--- config.mk ---
export PLATFORM = ihp-sg13g2
export DESIGN_NAME = multicycle_ctrl
export DESIGN_NICKNAME = d
export VERILOG_FILES = /design/src/rtl/mips_ctrl_pkg.sv /design/src/rtl/multicycle_ctrl_decode.sv /design/src/rtl/multicycle_ctrl.sv
export SDC_FILE = /design/constraint.sdc
export NUM_CORES = 1
export LEC_CHECK = 0
export BUFFER_PORTS_ARGS = -buffer_cell sg13g2_buf_2
export CELL_PAD_IN_SITES_DETAIL_PLACEMENT = 1
export CELL_PAD_IN_SITES_GLOBAL_PLACEMENT = 2
export CORE_AREA = 18 18 88 91
export CTS_CLUSTER_SIZE = 6
export DETAILED_ROUTE_END_ITERATION = 7
export DIE_AREA = 0 0 106 109
export PLACE_DENSITY = 0.78
export SYNTH_ARGS = -nofsm -noshare
export SYNTH_HDL_FRONTEND = slang
export SYNTH_SLANG_ARGS = --single-unit
--- constraint.sdc ---
create_clock -name clk -period 1.05 [get_ports clk]
set_clock_uncertainty 0.15 [all_clocks]
set_input_delay 0.21 -clock clk [delete_from_list [all_inputs] [get_ports clk]]
set_output_delay 0.21 -clock clk [all_outputs]
set_load 0.02 [all_outputs]
--- src/rtl/mips_ctrl_pkg.sv ---
// Shared types and constants for the multicycle MIPS control FSM.
// Optional bne support is enabled by defining MULTICYCLE_CTRL_BNE_EN.
package mips_ctrl_pkg;

  localparam int unsigned STATE_BITS = 4;
  localparam int unsigned OP_W       = 6;

  typedef enum logic [STATE_BITS-1:0] {
    S_FETCH  = 4'd0,
    S_DECODE = 4'd1,
    S_MEMADR = 4'd2,
    S_MEMRD  = 4'd3,
    S_MEMWB  = 4'd4,
    S_MEMWR  = 4'd5,
    S_EXEC   = 4'd6,
    S_ALUWB  = 4'd7,
    S_BRANCH = 4'd8,
    S_ADDIEX = 4'd9,
    S_ADDIWB = 4'd10,
    S_JUMP   = 4'd11
  } state_t;

  localparam logic [OP_W-1:0] OP_RTYPE = 6'b000000;
  localparam logic [OP_W-1:0] OP_LW    = 6'b100011;
  localparam logic [OP_W-1:0] OP_SW    = 6'b101011;
  localparam logic [OP_W-1:0] OP_BEQ   = 6'b000100;
  localparam logic [OP_W-1:0] OP_BNE   = 6'b000101;
  localparam logic [OP_W-1:0] OP_ADDI  = 6'b001000;
  localparam logic [OP_W-1:0] OP_J     = 6'b000010;

  localparam logic [1:0] ALUOP_ADD   = 2'd0;
  localparam logic [1:0] ALUOP_SUB   = 2'd1;
  localparam logic [1:0] ALUOP_FUNCT = 2'd2;

  localparam logic [1:0] PCSRC_ALU    = 2'd0;
  localparam logic [1:0] PCSRC_ALUOUT = 2'd1;
  localparam logic [1:0] PCSRC_JUMP   = 2'd2;

  localparam logic [1:0] SRCB_REGB = 2'd0;
  localparam logic [1:0] SRCB_FOUR = 2'd1;
  localparam logic [1:0] SRCB_IMM  = 2'd2;

  typedef struct packed {
    logic       pc_write;
    logic       pc_write_cond;
    logic [1:0] pc_src;
    logic       iord;
    logic       mem_read;
    logic       mem_write;
    logic       ir_write;
    logic       reg_dst;
    logic       mem_to_reg;
    logic       reg_write;
    logic       alu_src_a;
    logic [1:0] alu_src_b;
    logic       imm_shift;
    logic [1:0] alu_op;
    logic       illegal_op;
  } ctrl_t;

  // True for every opcode that DECODE dispatches somewhere other than FETCH.
  function automatic logic opcode_known(input logic [OP_W-1:0] op);
    logic known;
    known = (op == OP_RTYPE) || (op == OP_LW) || (op == OP_SW) ||
            (op == OP_BEQ) || (op == OP_ADDI) || (op == OP_J);
`ifdef MULTICYCLE_CTRL_BNE_EN
    known = known || (op == OP_BNE);
`endif
    return known;
  endfunction

endpackage

--- src/rtl/multicycle_ctrl_decode.sv ---
// Combinational state-to-control decoder for the multicycle MIPS FSM.
// Illegal-opcode detection follows MULTICYCLE_CTRL_BNE_EN via the package.
module multicycle_ctrl_decode
  import mips_ctrl_pkg::*;
(
  input  state_t                state_i,
  input  logic                  mem_ready_i,
  input  logic [OP_W-1:0]       opcode_i,
  output ctrl_t                 ctrl_o
);

  always_comb begin
    ctrl_o = '0;
    case (state_i)
      S_FETCH: begin
        // IR load and PC+4 only commit once memory delivers the word
        ctrl_o.mem_read  = 1'b1;
        ctrl_o.ir_write  = mem_ready_i;
        ctrl_o.pc_write  = mem_ready_i;
        ctrl_o.pc_src    = PCSRC_ALU;
        ctrl_o.alu_src_b = SRCB_FOUR;
        ctrl_o.alu_op    = ALUOP_ADD;
      end
      S_DECODE: begin
        ctrl_o.alu_src_b  = SRCB_IMM;
        ctrl_o.imm_shift  = 1'b1;
        ctrl_o.alu_op     = ALUOP_ADD;
        ctrl_o.illegal_op = ~opcode_known(opcode_i);
      end
      S_MEMADR, S_ADDIEX: begin
        ctrl_o.alu_src_a = 1'b1;
        ctrl_o.alu_src_b = SRCB_IMM;
        ctrl_o.alu_op    = ALUOP_ADD;
      end
      S_MEMRD: begin
        ctrl_o.mem_read = 1'b1;
        ctrl_o.iord     = 1'b1;
      end
      S_MEMWB: begin
        ctrl_o.reg_write  = 1'b1;
        ctrl_o.mem_to_reg = 1'b1;
      end
      S_MEMWR: begin
        ctrl_o.mem_write = 1'b1;
        ctrl_o.iord      = 1'b1;
      end
      S_EXEC: begin
        ctrl_o.alu_src_a = 1'b1;
        ctrl_o.alu_src_b = SRCB_REGB;
        ctrl_o.alu_op    = ALUOP_FUNCT;
      end
      S_ALUWB: begin
        ctrl_o.reg_write = 1'b1;
        ctrl_o.reg_dst   = 1'b1;
      end
      S_BRANCH: begin
        ctrl_o.alu_src_a     = 1'b1;
        ctrl_o.alu_src_b     = SRCB_REGB;
        ctrl_o.alu_op        = ALUOP_SUB;
        ctrl_o.pc_write_cond = 1'b1;
        ctrl_o.pc_src        = PCSRC_ALUOUT;
      end
      S_ADDIWB: begin
        ctrl_o.reg_write = 1'b1;
      end
      S_JUMP: begin
        ctrl_o.pc_write = 1'b1;
        ctrl_o.pc_src   = PCSRC_JUMP;
      end
      default: ;
    endcase
  end

endmodule

--- src/rtl/multicycle_ctrl.sv ---
// Main control FSM for the multicycle MIPS datapath: state register, next-state
// logic and reset gating. Define MULTICYCLE_CTRL_BNE_EN to add bne support.
module multicycle_ctrl
  import mips_ctrl_pkg::*;
#(
  parameter int unsigned STATE_W = 4
) (
  input  logic               clk,
  input  logic               reset,
  input  logic [5:0]         opcode,
  input  logic               zero,
  input  logic               mem_ready,
  output logic               pc_write,
  output logic               pc_write_cond,
  output logic               pc_en,
  output logic [1:0]         pc_src,
  output logic               iord,
  output logic               mem_read,
  output logic               mem_write,
  output logic               ir_write,
  output logic               reg_dst,
  output logic               mem_to_reg,
  output logic               reg_write,
  output logic               alu_src_a,
  output logic [1:0]         alu_src_b,
  output logic               imm_shift,
  output logic [1:0]         alu_op,
  output logic               illegal_op,
  output logic [STATE_W-1:0] state
);

  state_t state_q, state_d;
  ctrl_t  ctrl, ctrl_g;
  logic   cond;

  always_comb begin
    state_d = state_q;
    case (state_q)
      S_FETCH:  if (mem_ready) state_d = S_DECODE;
      S_DECODE: begin
        case (opcode)
          OP_LW, OP_SW: state_d = S_MEMADR;
          OP_RTYPE:     state_d = S_EXEC;
          OP_BEQ:       state_d = S_BRANCH;
`ifdef MULTICYCLE_CTRL_BNE_EN
          OP_BNE:       state_d = S_BRANCH;
`endif
          OP_ADDI:      state_d = S_ADDIEX;
          OP_J:         state_d = S_JUMP;
          default:      state_d = S_FETCH;
        endcase
      end
      S_MEMADR: state_d = (opcode == OP_SW) ? S_MEMWR : S_MEMRD;
      S_MEMRD:  if (mem_ready) state_d = S_MEMWB;
      S_MEMWR:  if (mem_ready) state_d = S_FETCH;
      S_EXEC:   state_d = S_ALUWB;
      S_ADDIEX: state_d = S_ADDIWB;
      default:  state_d = S_FETCH;
    endcase
  end

  always_ff @(posedge clk) begin
    if (reset) state_q <= S_FETCH;
    else       state_q <= state_d;
  end

`ifdef MULTICYCLE_CTRL_BNE_EN
  // Branch sense is latched in DECODE so BRANCH can be shared by beq and bne
  logic bne_q, bne_d;

  always_comb begin
    bne_d = bne_q;
    if (state_q == S_DECODE) bne_d = (opcode == OP_BNE);
  end

  always_ff @(posedge clk) begin
    if (reset) bne_q <= 1'b0;
    else       bne_q <= bne_d;
  end

  assign cond = bne_q ? ~zero : zero;
`else
  assign cond = zero;
`endif

  multicycle_ctrl_decode u_decode (
    .state_i     (state_q),
    .mem_ready_i (mem_ready),
    .opcode_i    (opcode),
    .ctrl_o      (ctrl)
  );

  // Reset forces every output low regardless of the current state
  assign ctrl_g = reset ? '0 : ctrl;

  assign pc_write      = ctrl_g.pc_write;
  assign pc_write_cond = ctrl_g.pc_write_cond;
  assign pc_en         = ctrl_g.pc_write | (ctrl_g.pc_write_cond & cond);
  assign pc_src        = ctrl_g.pc_src;
  assign iord          = ctrl_g.iord;
  assign mem_read      = ctrl_g.mem_read;
  assign mem_write     = ctrl_g.mem_write;
  assign ir_write      = ctrl_g.ir_write;
  assign reg_dst       = ctrl_g.reg_dst;
  assign mem_to_reg    = ctrl_g.mem_to_reg;
  assign reg_write     = ctrl_g.reg_write;
  assign alu_src_a     = ctrl_g.alu_src_a;
  assign alu_src_b     = ctrl_g.alu_src_b;
  assign imm_shift     = ctrl_g.imm_shift;
  assign alu_op        = ctrl_g.alu_op;
  assign illegal_op    = ctrl_g.illegal_op;
  assign state         = reset ? '0 : STATE_W'(state_q);

endmodule

* Word-level counts from Yosys, hierarchy flattened *
Index checks and enable logic that the tools add are counted.

word-level totals
  input port bits = 10
  register bits after elaboration = 4

operators by class
  eq/ne operators = 19
  mux-type cells = 23
  bitwise operators = 3
  reduce and logical (&&, ||, !) cells = 14

operators with widths
  kind                                                  count
  one-hot mux 4 bit (7 select lines)                    1
  one-hot mux 4 bit (5 select lines)                    1
  two-way mux 18 bit                                    1
  equality test 4 x 3 -> 1 bit (second input constant)  4
  equality test 4 bit (second input constant)           4
  two-way mux 4 bit                                     4
  equality test 6 bit (second input constant)           2
  one-hot mux 2 bit (2 select lines)                    3
  two-way mux 1 bit                                     11
  equality test 4 x 2 -> 1 bit (second input constant)  2
  equality test 6 x 2 -> 1 bit (second input constant)  1
  equality test 6 x 3 -> 1 bit (second input constant)  1
  equality test 6 x 4 -> 1 bit (second input constant)  1
  logical NOT 6 bit                                     1
  != test 2 bit (second input constant)                 3
  OR reduction 2 bit                                    3
  OR reduction 3 bit                                    2
  logical OR 1 bit                                      5
  equality test 4 x 1 -> 1 bit (second input constant)  1
  logical NOT 4 bit                                     1
  OR reduction 4 bit                                    1
  two-way mux 3 bit                                     1
  AND reduction 3 bit                                   1
  one-hot mux 1 bit (2 select lines)                    1
  other kinds (3)                                       3

* Logic depth before layout (Yosys ltp) *
Gate-level depths: netlist of the first run.

  depth in word-level cells = 11
  depth in mapped cells = 6

* By module *
Synthesis of the first run repeated with hierarchy kept, for this count alone.

unflattened totals
  cells, all modules = 117
  area, all modules = 1324.5 µm²

by module, submodules not included
  module                  cells each  instances  area an instance (µm²)
  multicycle_ctrl         82          1          999.7
  multicycle_ctrl_decode  35          1          324.8

* Worst setup path before layout of the first run *
No wires, ideal clock.

  path type = register to output
  start point = reg state_q[2]
  end point = out pc_en
  stages on the path, launching flop included = 6
  arrival = 1.229 ns
  buffers on the path = 0
  required time = 0.690 ns
  path slack = -0.539 ns
  cell sequence = dfrbpq_1 -> or2_1 -> nor4_1 -> and2_1 -> or2_1 -> a21o_1

on the way
  elaborated cells between the ends (all ways) = 8
  those cells by class = eq/ne (2); mux (3); bitwise (2); reduce/logical (1)

RTL lines
  item                                                      line                          text
  start: declaration                                        multicycle_ctrl.sv:32         state_t state_q, state_d;
  start signal: assignment                                  multicycle_ctrl.sv:64         else state_q <= state_d;
  equality test 4 bit or logical NOT 4 bit (tied branches)  multicycle_ctrl_decode.sv:14  case (state_i)
  one-hot mux 1 bit (2 select lines) (*)                    multicycle_ctrl_decode.sv:14
  two-way mux 18 bit (*)                                    multicycle_ctrl.sv:94         assign ctrl_g = reset ? '0 : ctrl;
  named net pc_write                                        multicycle_ctrl.sv:13         output logic pc_write,
  OR 1 bit (*)                                              multicycle_ctrl.sv:98         assign pc_en = ctrl_g.pc_write | (ctrl_g.pc_write_cond & cond);
  end: declaration                                          multicycle_ctrl.sv:15         output logic pc_en,

The timed path passes the listed nets; every way through them passes the cells marked *.

* Final worst setup path of the first run *
  start point = reg state_q[2]
  end point = out pc_en

on the way
  word-level cells in the longest chain between the ends = 5
  elaborated cells between the ends (all ways) = 8
  those cells by class = eq/ne (2); mux (3); bitwise (2); reduce/logical (1)

RTL lines
  item                    line
  equality test 4 bit     multicycle_ctrl_decode.sv:14
  two-way mux 1 bit       multicycle_ctrl_decode.sv:14
  two-way mux 18 bit (*)  multicycle_ctrl.sv:94
  AND 1 bit               multicycle_ctrl.sv:98
  OR 1 bit (*)            multicycle_ctrl.sv:98

Mark *: on every way between the ends. The rest lies on a longest branch, timed or not.

==> results of run 1 <==
[area by class of cell]
type | instances | area (um^2) | area share, %
multi-input cells | 72 | 878 | 38.0
flip-flops and latches | 4 | 203 | 8.78
inverters | 7 | 52.6 | 2.27
repair buffers | 90 | 1100 | 47.5
tie cells | 4 | 29.0 | 1.25
clock buffers | 4 | 50.8 | 2.20
[final timing paths]
| check | start | to | slack (ns) | cells after the start |
|---|---|---|---|---|
| worst max-delay path | state_q[2] | pc_en | -0.38 | 6 |
| worst min-delay path | mem_ready | state_q[0] | 0.24 | 5 |
| worst max register to register | state_q[3] | state_q[2] | -0.23 | 10 |
| worst min register to register | state_q[1] | state_q[1] | 0.28 | 3 |
[routing by layer]
metal | track usage [%] | part of all wire, %
Metal5 | 0 | 0
Metal4 | 0 | 0.64
Metal3 | 5.86 | 35
Metal2 | 14.1 | 64
[where the power goes]
part	switching (mW)	internal (mW)	total, mW
Clock	0.0416	0.114	0.156
Sequential	0.0152	0.229	0.244
Combinational	0.249	0.295	0.544
[cell families (layout without fill, tap and decap cells)]
family / count (synthesis) / after routing / share of synthesized area (%)
multiplexers: 1 / 1 / 1.69
XOR/XNOR: 4 / 4 / 5.40
flip-flops: 4 / 4 / 18.2
buffers and inverters: 14 / 101 / 14.7
AO/OA/AOI/OAI: 16 / 16 / 15.0
other: 1 / 4 / 0.675
AND/OR/NAND/NOR: 51 / 51 / 44.4
[worst register-to-register path, stage by stage, from the launching register on]
cell and delay, ns:
dfrbpq_2 0.20, buf_2 0.09, buf_8 0.08, buf_1 0.06
nand2b_1 0.09, buf_2 0.09, buf_2 0.08, nor2_2 0.04
and2_2 0.11, nor3_2 0.04, nor4_2 0.11
[Yosys cell counts]
library cell	count	area [um^2]
nand2_1	5	36.3
nor2b_1	1	9.07
buf_1	3	21.8
a21oi_1	7	63.5
a221oi_1	2	29.0
or4_1	1	14.5
buf_16	1	45.4
nor3_1	9	81.6
o21ai_1	5	45.4
dfrbpq_1	4	196
and2_1	2	18.1
a21o_1	1	12.7
nor4_2	1	21.8
tiehi	1	7.26
inv_4	1	10.9
xnor2_1	1	14.5
buf_4	1	14.5
nand2b_1	7	63.5
nor4_1	4	43.5
mux2_1	1	18.1
xor2_1	3	43.5
or2_1	4	36.3
nor2_1	11	79.8
inv_1	6	32.7
nor3_2	2	32.7
nand3_1	3	27.2
a22oi_1	1	10.8
or3_1	1	12.7
buf_8	1	23.6
buf_2	1	9.07
[timing repair]
| action | 4_1_cts | 5_1_grt |
|---|---|---|
| gates cloned | 0 | 0 |
| pin swaps | 10 | 18 |
| setup endpoints to repair | 27 | 27 |
| setup buffers | 16 | 13 |
| gates resized for setup | 40 | 38 |
[metrics by stage]
step	power [mW]	cells	hold WS [ns]
finish	0.944	181	0.243
global route	1.00	181	0.248
CTS	0.856	175	0.240
detailed placement	0.602	161	0.321
global placement	0.587	161	0.308
floorplan	0.456	94	0.220
==> out/summary.md, run 1 <==
The library cell used most frequently in the layout, excluding fill and tap cells, is buf_2. The most prevalent standard cell on the critical path was or2_1. After detailed routing, the total wire length is 4350 um. The HPWL after detailed placement was 3190 um; the data arrival time at the worst-slack endpoint was 1.07 ns. After detailed routing, the Metal3 layer carries 1540 um of wire. Wire segments on Metal4 add up to 28 um in the final route.

STA classifies the critical path startpoint as a flop. During placement, the flow inserted port buffers numbering 32. Number of max-slew violations in the final report: 0. The count of endpoints failing hold in the final timing report was 0; the largest buffer count on any clock path was 2.

The filler cells instantiated in the layout total 368. Ranked by flip-flop count, first place goes to state_q. Achievable frequency: 700 MHz.

Sequential elements use 18.2% of the synthesized area. The total number of clock tree sinks came out at 4. The number of nets in the layout was 192; the area of the die was 11600 um^2. The period utilization is 136%.

The core region is 5000 um^2. The maximum fanout along the worst path came out at 3. After clock tree synthesis, the flow added hold-fix buffers numbering 0. The tools report the normalized max-slew margin as 89.4%. The run finished, with violations left.

In this run, distinct cell masters in the synthesized netlist total 30. The total routed wire length on the Metal2 layer was 2780 um. The die boundary height was 109 um; the minimum clock period after layout was 1.43 ns.

The worst-case IR drop observed on VDD is 1490 uV. Across the run, the number of max-cap violations was 0. The via count of the first global-routing pass came out at 952. On the critical path the largest part of the delay comes from simple AND/OR/NAND/NOR gates. For this run, the detailed router's first-pass iteration total came to 4. The logs give 0.15 ns for the worst-skew pair later-pin latency and 3 for the number of CTS-inserted buffers.

The number of flip-flops in the largest register came out at 4. Setup violations remaining at the end of the flow were counted as 25. The largest net degree at the start of global routing is 7, and the number of vias after detailed routing is 921. Summing every instance area after synthesis gives 1080 um^2.

After clock tree synthesis, the clock-pin slew on the worst setup and hold paths is 0.03 ns. The width of the chip works out to 106 um. Setup repair after global routing could not meet its margin everywhere. TritonCTS built the clock tree. The remaining global-route overflow came out at 0.

The path class of the tightest hold or removal check is primary input to flop. The checks that failed: setup timing. The peak per-stage delay on the critical path works out to 0.18 ns. After synthesis the netlist holds a flip-flop and latch count of 4. The final RePlAce weighted congestion is 0.504.

The relative area change from synthesis to final layout was 115%. The logs give 2310 um^2 for the cell area after layout and 0 for the initial antenna violation count. At the pin with the least slew margin, the transition time is 0.266 ns.

After floorplanning, the core was divided into 19 placement rows. Dividing the detail-routed wire length by the instance count gives 24.0 um. The wire length of the first global-routing pass was 6260 um. The logs give -5.80 ns for the setup TNS and 0 for the max-fanout violation count.

In this run the cell area measured after placement is 1670 um^2. In the layout the commonest cells are buf_2, buf_1, buf_8, nor2_2, nor3_2. The critical path contains buffers and inverters numbering 2 combined.

At the worst endpoint, the required time is 0.69 ns. Walking the worst path, the cells encountered are or2_1 > or2_1 > buf_1 > nor3_2 > a21o_1 > buf_8. By startpoint and endpoint, the worst setup path is classified as flop to output pin. For this run, the share of the core covered by cells in the final layout is 46.3%. The number of inserted diodes was 0; the number of vias per cell was 5.09. OpenSTA, run right after detailed placement, puts the worst setup slack at -0.252 ns.

Global routing consumed, over all layers together, 4.76% of the routing resources. During I/O placement, the number of pins put on the boundary was 33. The standby leakage power was 174 nW; the mean cell area of the mapped netlist was 11.8 um^2. Setup slack after layout: -0.378 ns. The remaining routing DRC violations was 0; the H-tree depth was 1. For this configuration, the core starts out at a cell density of 21.5%. The number of warnings printed during yosys synthesis is 1, and the number of tap cells inserted is 0. The largest registers in the layout are state_q x4.

The tools report the clock root buffer master as buf_4. The layout cell share with drive strength beyond 1 is 59.1%, and the power density normalized to cell area is 408 nW/um^2. For this block, the initial DRC count from the detailed router was 43. The endpoint class of the critical path was an output pin. After technology mapping, the gate count stands at 91. The number of nets with antenna violations after detailed routing came out at 0.

The slowest stage of the critical path belongs to the cell dfrbpq_2.
Note: power is estimated with default switching activity, not from simulation.
==> run 2: changes to the inputs <==
--- a/config.mk
+++ b/config.mk
@@ -6,13 +6,15 @@
 export NUM_CORES = 1
 export LEC_CHECK = 0
 export BUFFER_PORTS_ARGS = -buffer_cell sg13g2_buf_2
+export CAP_MARGIN = 10
 export CELL_PAD_IN_SITES_DETAIL_PLACEMENT = 1
 export CELL_PAD_IN_SITES_GLOBAL_PLACEMENT = 2
-export CORE_AREA = 18 18 88 91
+export CORE_AREA = 18 18 92 95
 export CTS_CLUSTER_SIZE = 6
 export DETAILED_ROUTE_END_ITERATION = 7
-export DIE_AREA = 0 0 106 109
-export PLACE_DENSITY = 0.78
+export DIE_AREA = 0 0 110 113
+export PLACE_DENSITY = 0.81
 export SYNTH_ARGS = -nofsm -noshare
 export SYNTH_HDL_FRONTEND = slang
+export SYNTH_HIERARCHICAL = 1
 export SYNTH_SLANG_ARGS = --single-unit
==> out/summary.md, run 2 <==
The number of tap cells inserted came out at 0 (unchanged). The minimum clock period after layout was 1.38 ns (-0.0478 ns); the fraction of the mapped netlist area in compound gates was 20.0% (+5.0 points). The number of distinct library cells after synthesis was 30 (unchanged). The internal portion of total power was 0.786 mW (+23%).

The number of fillers in the final layout is 432 (+17%), and the simple-gate share of the synthesized area is 50.7% (+6.3 points). The clock transition at the registers of the reported paths is 0.03 ns (about the same), and the setup slack after layout is -0.330 ns (+0.0478 ns). The non-filler instance count after layout was 215 (+19%). TritonCTS built the clock tree.

For the final number of setup-violating endpoints, the log shows 27 (+8.0%). The H-tree depth is 1 (unchanged). Most frequent cell after synthesis: nor2b_1. The logs give 0 (unchanged) for the remaining routing DRC violations and 0 (unchanged) for the max-capacitance violation count. For the number of warnings printed during yosys synthesis, the log shows 4 (+3). The tools report the sort of element at the start of the critical path as a flop. Leaving out fill and tap cells, the most frequent cell in the layout is buf_1. The max-fanout violation count is 0 (unchanged), and the layout cell share with drive strength beyond 1 is 47.0% (-12 points). The die boundary height is 113 um (+3.7%). For the switching power, the log shows 0.410 mW (+34%). The mean cell area of the mapped netlist was 11.3 um^2 (-4.3%).

The period utilization was 131% (-4.5 points). The achievable frequency was 725 MHz (+3.5%); the data arrival time at the worst-slack endpoint was 1.02 ns (-0.05 ns). The switching part of the total is 34.3% (+1.9 points). In the synthesized netlist, the cells that appear most often are nor2b_1, nor2_1, o21ai_1, a21oi_1, nor3_1. Power density normalized to cell area: 462 nW/um^2 (+13%).

The total number of clock tree sinks came out at 4 (unchanged). The width of the chip works out to 110 um (+3.8%). The tools report the count of endpoints failing hold in the final timing report as 0 (unchanged). The tools report the initial cell density of the core as 23.9% (+2.3 points). The maximum fanout along the worst path was 4 (+1); the HPWL after detailed placement was 3470 um (+8.7%). For the post-detailed-routing wire length, the log shows 4800 um (+10%).

The number of CTS-inserted buffers was 3 (unchanged). The largest registers in the layout are state_q x4. The row count was 20 (+1); the multiplexer area fraction after synthesis was 0% (-1.7 points).

For the fraction of the yosys area taken by sequential cells, the log shows 14.8% (-3.4 points). For the global routing usage summed across all routing layers, the log shows 4.68% (-0.077 points). Cell count after synthesis: 117 (+29%). The relative area change from synthesis to final layout is 95.6%, and the via count of the first global-routing pass is 1123 (+18%). The share of Yosys cell area claimed by the top area cell type is 15.1% (-3.1 points). The endpoint class of the critical path was an output pin. Setup repair after global routing could not meet its margin everywhere. The peak ir drop on the vdd network is 6740 uV (+350%). The number of nets in the layout came out at 227 (+18%). The flow ran to the end, but the final reports show violations. The largest area contributor in the netlist was nor2b_1. The area of the die was 12400 um^2 (+7.6%). The register with the most flip-flops is state_q. For the part of the power in the clock network, the log shows 12.2% (-4.3 points). The initial antenna violation count was 0 (unchanged). The largest buffer count on any clock path was 2 (unchanged). For the normalized max-slew margin, the log shows 92.5% (+3.1 points). The count of hold buffers inserted by post-cts repair is 0 (unchanged). The average wire per cell in the routed design is 22.3 um (-7.1%). The tools report the number of iterations in the first detailed-routing pass as 4 (unchanged).

The setup TNS was -5.72 ns (+0.0763 ns). The post-placement cell count was 194 (+20%). The tree is rooted in a buf_4.

Mapped cell area: 1320 um^2 (+23%). The run gives 21.8% (-4.1 points) as the sequential share of power. The xor and xnor fraction of the mapped netlist area is 4.38% (-1.0 points). Number of inserted diodes: 0 (unchanged). The run gives 1.20 mW (+27%) as the total power draw. The worst-skew pair later-pin latency is 0.15 ns (about the same). The library cells used most frequently in the layout, excluding fill and tap cells, are buf_1, buf_2, buf_8, nor2b_2, o21ai_1.

Path category of the worst min-delay check: primary input to flop. By area the synthesized netlist is led by nor2b_1, dfrbpq_1, o21ai_1, nor2_1, a21oi_1. The wire length of the first global-routing pass is 6790 um (+8.5%). The floorplan core area was 5550 um^2 (+11%).

The number of flip-flops and latches in the synthesized netlist is 4 (unchanged). The logic gate share of total power was 66.0% (+8.4 points); the number of vias per cell was 5.38 (+5.7%). The standby leakage power came out at 182 nW (+4.8%). Count of buffers from port buffering: 32 (unchanged). The slew at the pin with the worst max-slew slack is 0.188 ns (-0.0780 ns), and the starting DRC count in detailed routing is 76 (+77%).

The tools report the largest net degree at the start of global routing as 9 (+2). The run gives 1156 (+26%) as the number of vias after detailed routing. The classification of the worst setup path is flop to output pin. The number of flip-flops in the largest register works out to 4 (unchanged). After synthesis, the largest family of logic cells by area is simple AND/OR/NAND/NOR gates. The most used flip-flop cell after synthesis is dfrbpq_1. For the final RePlAce weighted congestion, the log shows 0.478 (-5.1%). Total I/O pin count: 33 (unchanged). The tools report the remaining global-route overflow as 0 (unchanged). The tools report the setup slack of the most critical reg-to-reg path as -0.18 ns (+0.05 ns). The critical path data required time was 0.69 ns (about the same); the number of max-slew violations in the final report was 0 (unchanged). The final reports fail on setup timing.

For the number of nets with antenna violations after detailed routing, the log shows 0 (unchanged).
-- run 2: cell types whose count changed in the layout (fill, tap and decap cells not counted), moves of 5 or more --
cell	delta
nor2_2	-5
buf_1	+17
nor2_1	+7
o21ai_1	+6
nor2b_1	+8
nor2b_2	+13
nand2b_1	-5
-- run 2: path summary, 6_finish.rpt --
check                           startpoint         end  depth (start not counted)
worst max-delay path            state_q[3]       pc_en                          6
worst min-delay path             opcode[4]  state_q[3]                          4
worst max register to register  state_q[3]  state_q[0]                          6
worst min register to register  state_q[2]  state_q[2]                          5
-- run 2: cell families after synthesis --
logic type / Yosys count
AO/OA/AOI/OAI: 26
XOR/XNOR: 4
buffers and inverters: 13
flip-flops: 4
other: 1
AND/OR/NAND/NOR: 69
-- run 2: power by group through the flow --
stage	combinational, mW	sequential (mW)	clock [mW]
after floorplan	0.329	0.273	0
after global placement	0.551	0.257	0
after detailed placement	0.569	0.259	0
after CTS	0.693	0.257	0.149
after global routing	0.850	0.264	0.155
final	0.790	0.261	0.146
-- run 2: cell type report --
| class | instances | area [um^2] | share of cell area, % |
|---|---|---|---|
| Timing Repair Buffer | 100 | 1130 | 43.6 |
| Inverter | 5 | 41.7 | 1.61 |
| Clock buffer | 3 | 43.5 | 1.68 |
| Multi-Input combinational cell | 99 | 1140 | 44.1 |
| Tie cell | 4 | 29.0 | 1.12 |
| Sequential cell | 4 | 203 | 7.84 |
-- run 2: per-layer routing --
layer | GRT usage [%] | up-vias | routed length, um
Metal5 | 0 | - | 0
Metal1 | - | 600 | -
Metal2 | 14.8 | 544 | 3140
Metal4 | 0 | 0 | 63
Metal3 | 5.44 | 12 | 1600
-- run 2: stage by stage --
| step | cell area (um^2) | hold slack, ns | util, % | setup WS [ns] |
|---|---|---|---|---|
| after CTS | 2290 | 0.222 | 41.2 | -0.300 |
| after detailed placement | 2000 | 0.380 | 36.1 | -0.191 |
| after floorplan | 1400 | 0.206 | - | -0.188 |
| after global placement | 2000 | 0.380 | 36.1 | -0.110 |
| final | 2590 | 0.222 | 46.7 | -0.330 |
| after global routing | 2590 | 0.252 | 46.7 | -0.394 |
-- run 2: repair_timing --
| item | CTS | global route |
|---|---|---|
| pin swaps | 11 | 9 |
| endpoints found under the setup margin | 26 | 27 |
| setup buffers | 12 | 13 |
| resized for setup | 23 | 38 |
-- run 2: worst max-delay path, cell delays in order, from the launching register on --
cell and delay [ns]:
dfrbpq_2 0.20, nor4_2 0.17, and2_1 0.13, or2_1 0.07
nor2b_2 0.10, a21o_1 0.08, buf_2 0.10
==> run 3: changes to the inputs <==
--- a/config.mk
+++ b/config.mk
@@ -13,7 +13,8 @@
 export CTS_CLUSTER_SIZE = 6
 export DETAILED_ROUTE_END_ITERATION = 7
 export DIE_AREA = 0 0 110 113
-export PLACE_DENSITY = 0.81
+export PLACE_DENSITY = 0.8
+export SETUP_SLACK_MARGIN = 0.5
 export SYNTH_ARGS = -nofsm -noshare
 export SYNTH_HDL_FRONTEND = slang
 export SYNTH_HIERARCHICAL = 1
==> constraint.sdc (replaced) <==
create_clock -name clk -period 1.05 [get_ports clk]
set_clock_uncertainty 0.15 [all_clocks]
set_input_delay 0 -clock clk [delete_from_list [all_inputs] [get_ports clk]]
set_output_delay 0 -clock clk [all_outputs]
set_load 0.02 [all_outputs]
==> out/summary.md, run 3 (synthesis results as in run 2) <==
The period utilization works out to 112% (-19 points). Final core utilization: 45.9% (-0.72 points). The die boundary height is 113 um (unchanged), and the post-placement cell count is 166 (-14%). The count of endpoints failing hold in the final timing report was 3 (+3); the H-tree depth was 1 (unchanged).

The total power draw was 1.29 mW (+7.6%); the slew at the pin with the worst max-slew slack was 0.181 ns (-0.00711 ns). The worst setup slack after placement came out at -0.0156 ns (+0.175 ns). The non-filler instance count after layout was 196 (-8.8%); the standby leakage power was 190 nW (+4.3%). The initial cell density of the core is 23.9% (unchanged), and the number of nets with antenna violations after detailed routing is 0 (unchanged).

For the final number of setup-violating endpoints, the log shows 20 (-26%). The master of the slowest instance on the critical path was or4_1. The post-placement cell area was 1840 um^2 (-8.1%); the largest buffer count on any clock path was 2 (unchanged). The layout cell share with drive strength beyond 1 was 59.7% (+13 points). The logs give 0.93 ns (+0.24 ns) for the critical path data required time and 4710 um (-1.8%) for the post-detailed-routing wire length.

The peak per-stage delay on the critical path was 0.21 ns (about the same). The critical path is of the flop to flop type. The starting DRC count in detailed routing was 54 (-29%); the remaining routing DRC violations was 0 (unchanged).

Number of flip-flops in the largest register: 4 (unchanged). Ranked by flip-flop count, first place goes to state_q. The run finished, with violations left.

The global routing usage summed across all routing layers was 5.30% (+0.62 points). The peak ir drop on the vdd network came out at 2860 uV (-58%). The floorplan core area is 5550 um^2 (unchanged). The number of max-slew violations in the final report was 0 (unchanged). The total number of clock tree sinks came out at 4 (unchanged). The number of iterations in the first detailed-routing pass came out at 4 (unchanged).

HPWL after detailed placement: 3190 um (-8.1%). The critical path goes through buf_2 > nand2b_2 > or4_1 > nor4_2 > a21o_1. The maximum fanout along the worst path was 4 (unchanged). The number of nets in the layout is 208 (-8.4%), and the minimum clock period after layout is 1.18 ns (-0.204 ns). The cell area after layout came out at 2550 um^2 (-1.5%). The largest net degree at the start of global routing was 9 (unchanged); the wire length of the first global-routing pass was 7420 um (+9.3%). The row count is 20 (unchanged), and the number of tap cells inserted is 0 (unchanged).

Number of vias after detailed routing: 1075 (-7.0%). Clock transition at the registers of the reported paths: 0.03 ns (about the same). Most common library cell in the layout ignoring fill and taps: buf_2. The final reports fail on hold timing, setup timing. For the number of CTS-inserted buffers, the log shows 3 (unchanged). Setup repair after global routing could not meet its margin everywhere.

For the number of inserted diodes, the log shows 0 (unchanged). TritonCTS built the clock tree. The area of the die was 12400 um^2 (unchanged); the max-fanout violation count was 0 (unchanged). The power density normalized to cell area came out at 505 nW/um^2 (+9.3%). The path category of the worst min-delay check is primary input to flop. STA classifies the critical path startpoint as a flop. The endpoint class of the critical path is a flop. The logs give -0.126 ns (+0.204 ns) for the setup slack after layout and 0.15 ns (about the same) for the worst-skew pair later-pin latency. The relative area change from synthesis to final layout is 92.6%, and the initial antenna violation count is 0 (unchanged). The count of buffers from port buffering is 32 (unchanged), and the data arrival time at the worst-slack endpoint is 1.06 ns (+0.04 ns).

The run gives 92.8% (+0.28 points) as the normalized max-slew margin. The final hold slack was -0.0717 ns (-0.293 ns); the max-capacitance violation count was 0 (unchanged). The via count of the first global-routing pass was 1155 (+2.8%). The top cell types in the final layout, fill and taps aside, are buf_2, buf_8, buf_1, nor2b_2, o21ai_1. The logs give 0.478 (about the same) for the final RePlAce weighted congestion and 850 MHz (+17%) for the achievable frequency. The largest registers in the layout are state_q x4. The clock root buffer master is buf_4. The run gives 0 (unchanged) as the remaining global-route overflow.

The number of vias per cell was 5.48 (+2.0%). The total I/O pin count was 33 (unchanged). Setup TNS: -1.06 ns (+4.66 ns). The width of the chip is 110 um (unchanged), and the average wire per cell in the routed design is 24.0 um (+7.7%).
run 3: cell type report:
cell class / count / area [um^2]
Sequential cell: 4 / 203
Timing Repair Buffer: 81 / 1050
Inverter: 5 / 47.2
Fill cell: 423 / 3000
Clock buffer: 3 / 43.5
Tie cell: 4 / 29.0
Multi-Input combinational cell: 99 / 1180
run 3: worst paths after layout:
path | end | slack [ns] | start | depth (start not counted)
max | state_q[0] | -0.13 | state_q[3] | 5
min reg2reg | state_q[2] | 0.31 | state_q[2] | 3
min | state_q[1] | -0.07 | reset | 2
max reg2reg | state_q[0] | -0.13 | state_q[3] | 5
run 3: metal layers:
layer / GRT usage [%] / vias up / wire [um]
Metal5: 0 / - / 0
Metal1: - / 559 / -
Metal3: 6.36 / 6 / 1650
Metal4: 0 / 0 / 18
Metal2: 16.5 / 510 / 3040
run 3: worst max-delay path: cells and delay by family (launching register included):
family,cells,cell delay (ns)
AND/OR/NAND/NOR,3,0.51
flip-flops,1,0.20
AO/OA/AOI/OAI,1,0.11
buffers and inverters,1,0.09
run 3: power by group:
| group | switching (mW) | total, mW | internal [mW] |
|---|---|---|---|
| logic | 0.364 | 0.882 | 0.518 |
| clock network | 0.0412 | 0.145 | 0.104 |
| registers | 0.0218 | 0.261 | 0.239 |
| total | 0.427 | 1.29 | 0.861 |
run 3: repair_timing:
item                                   4_1_cts  5_1_grt
setup endpoints to repair                   27       27
endpoints found under the hold margin        3        2
gates resized for setup                     46       17
setup buffers                               24        3
pin swaps                                   14        6
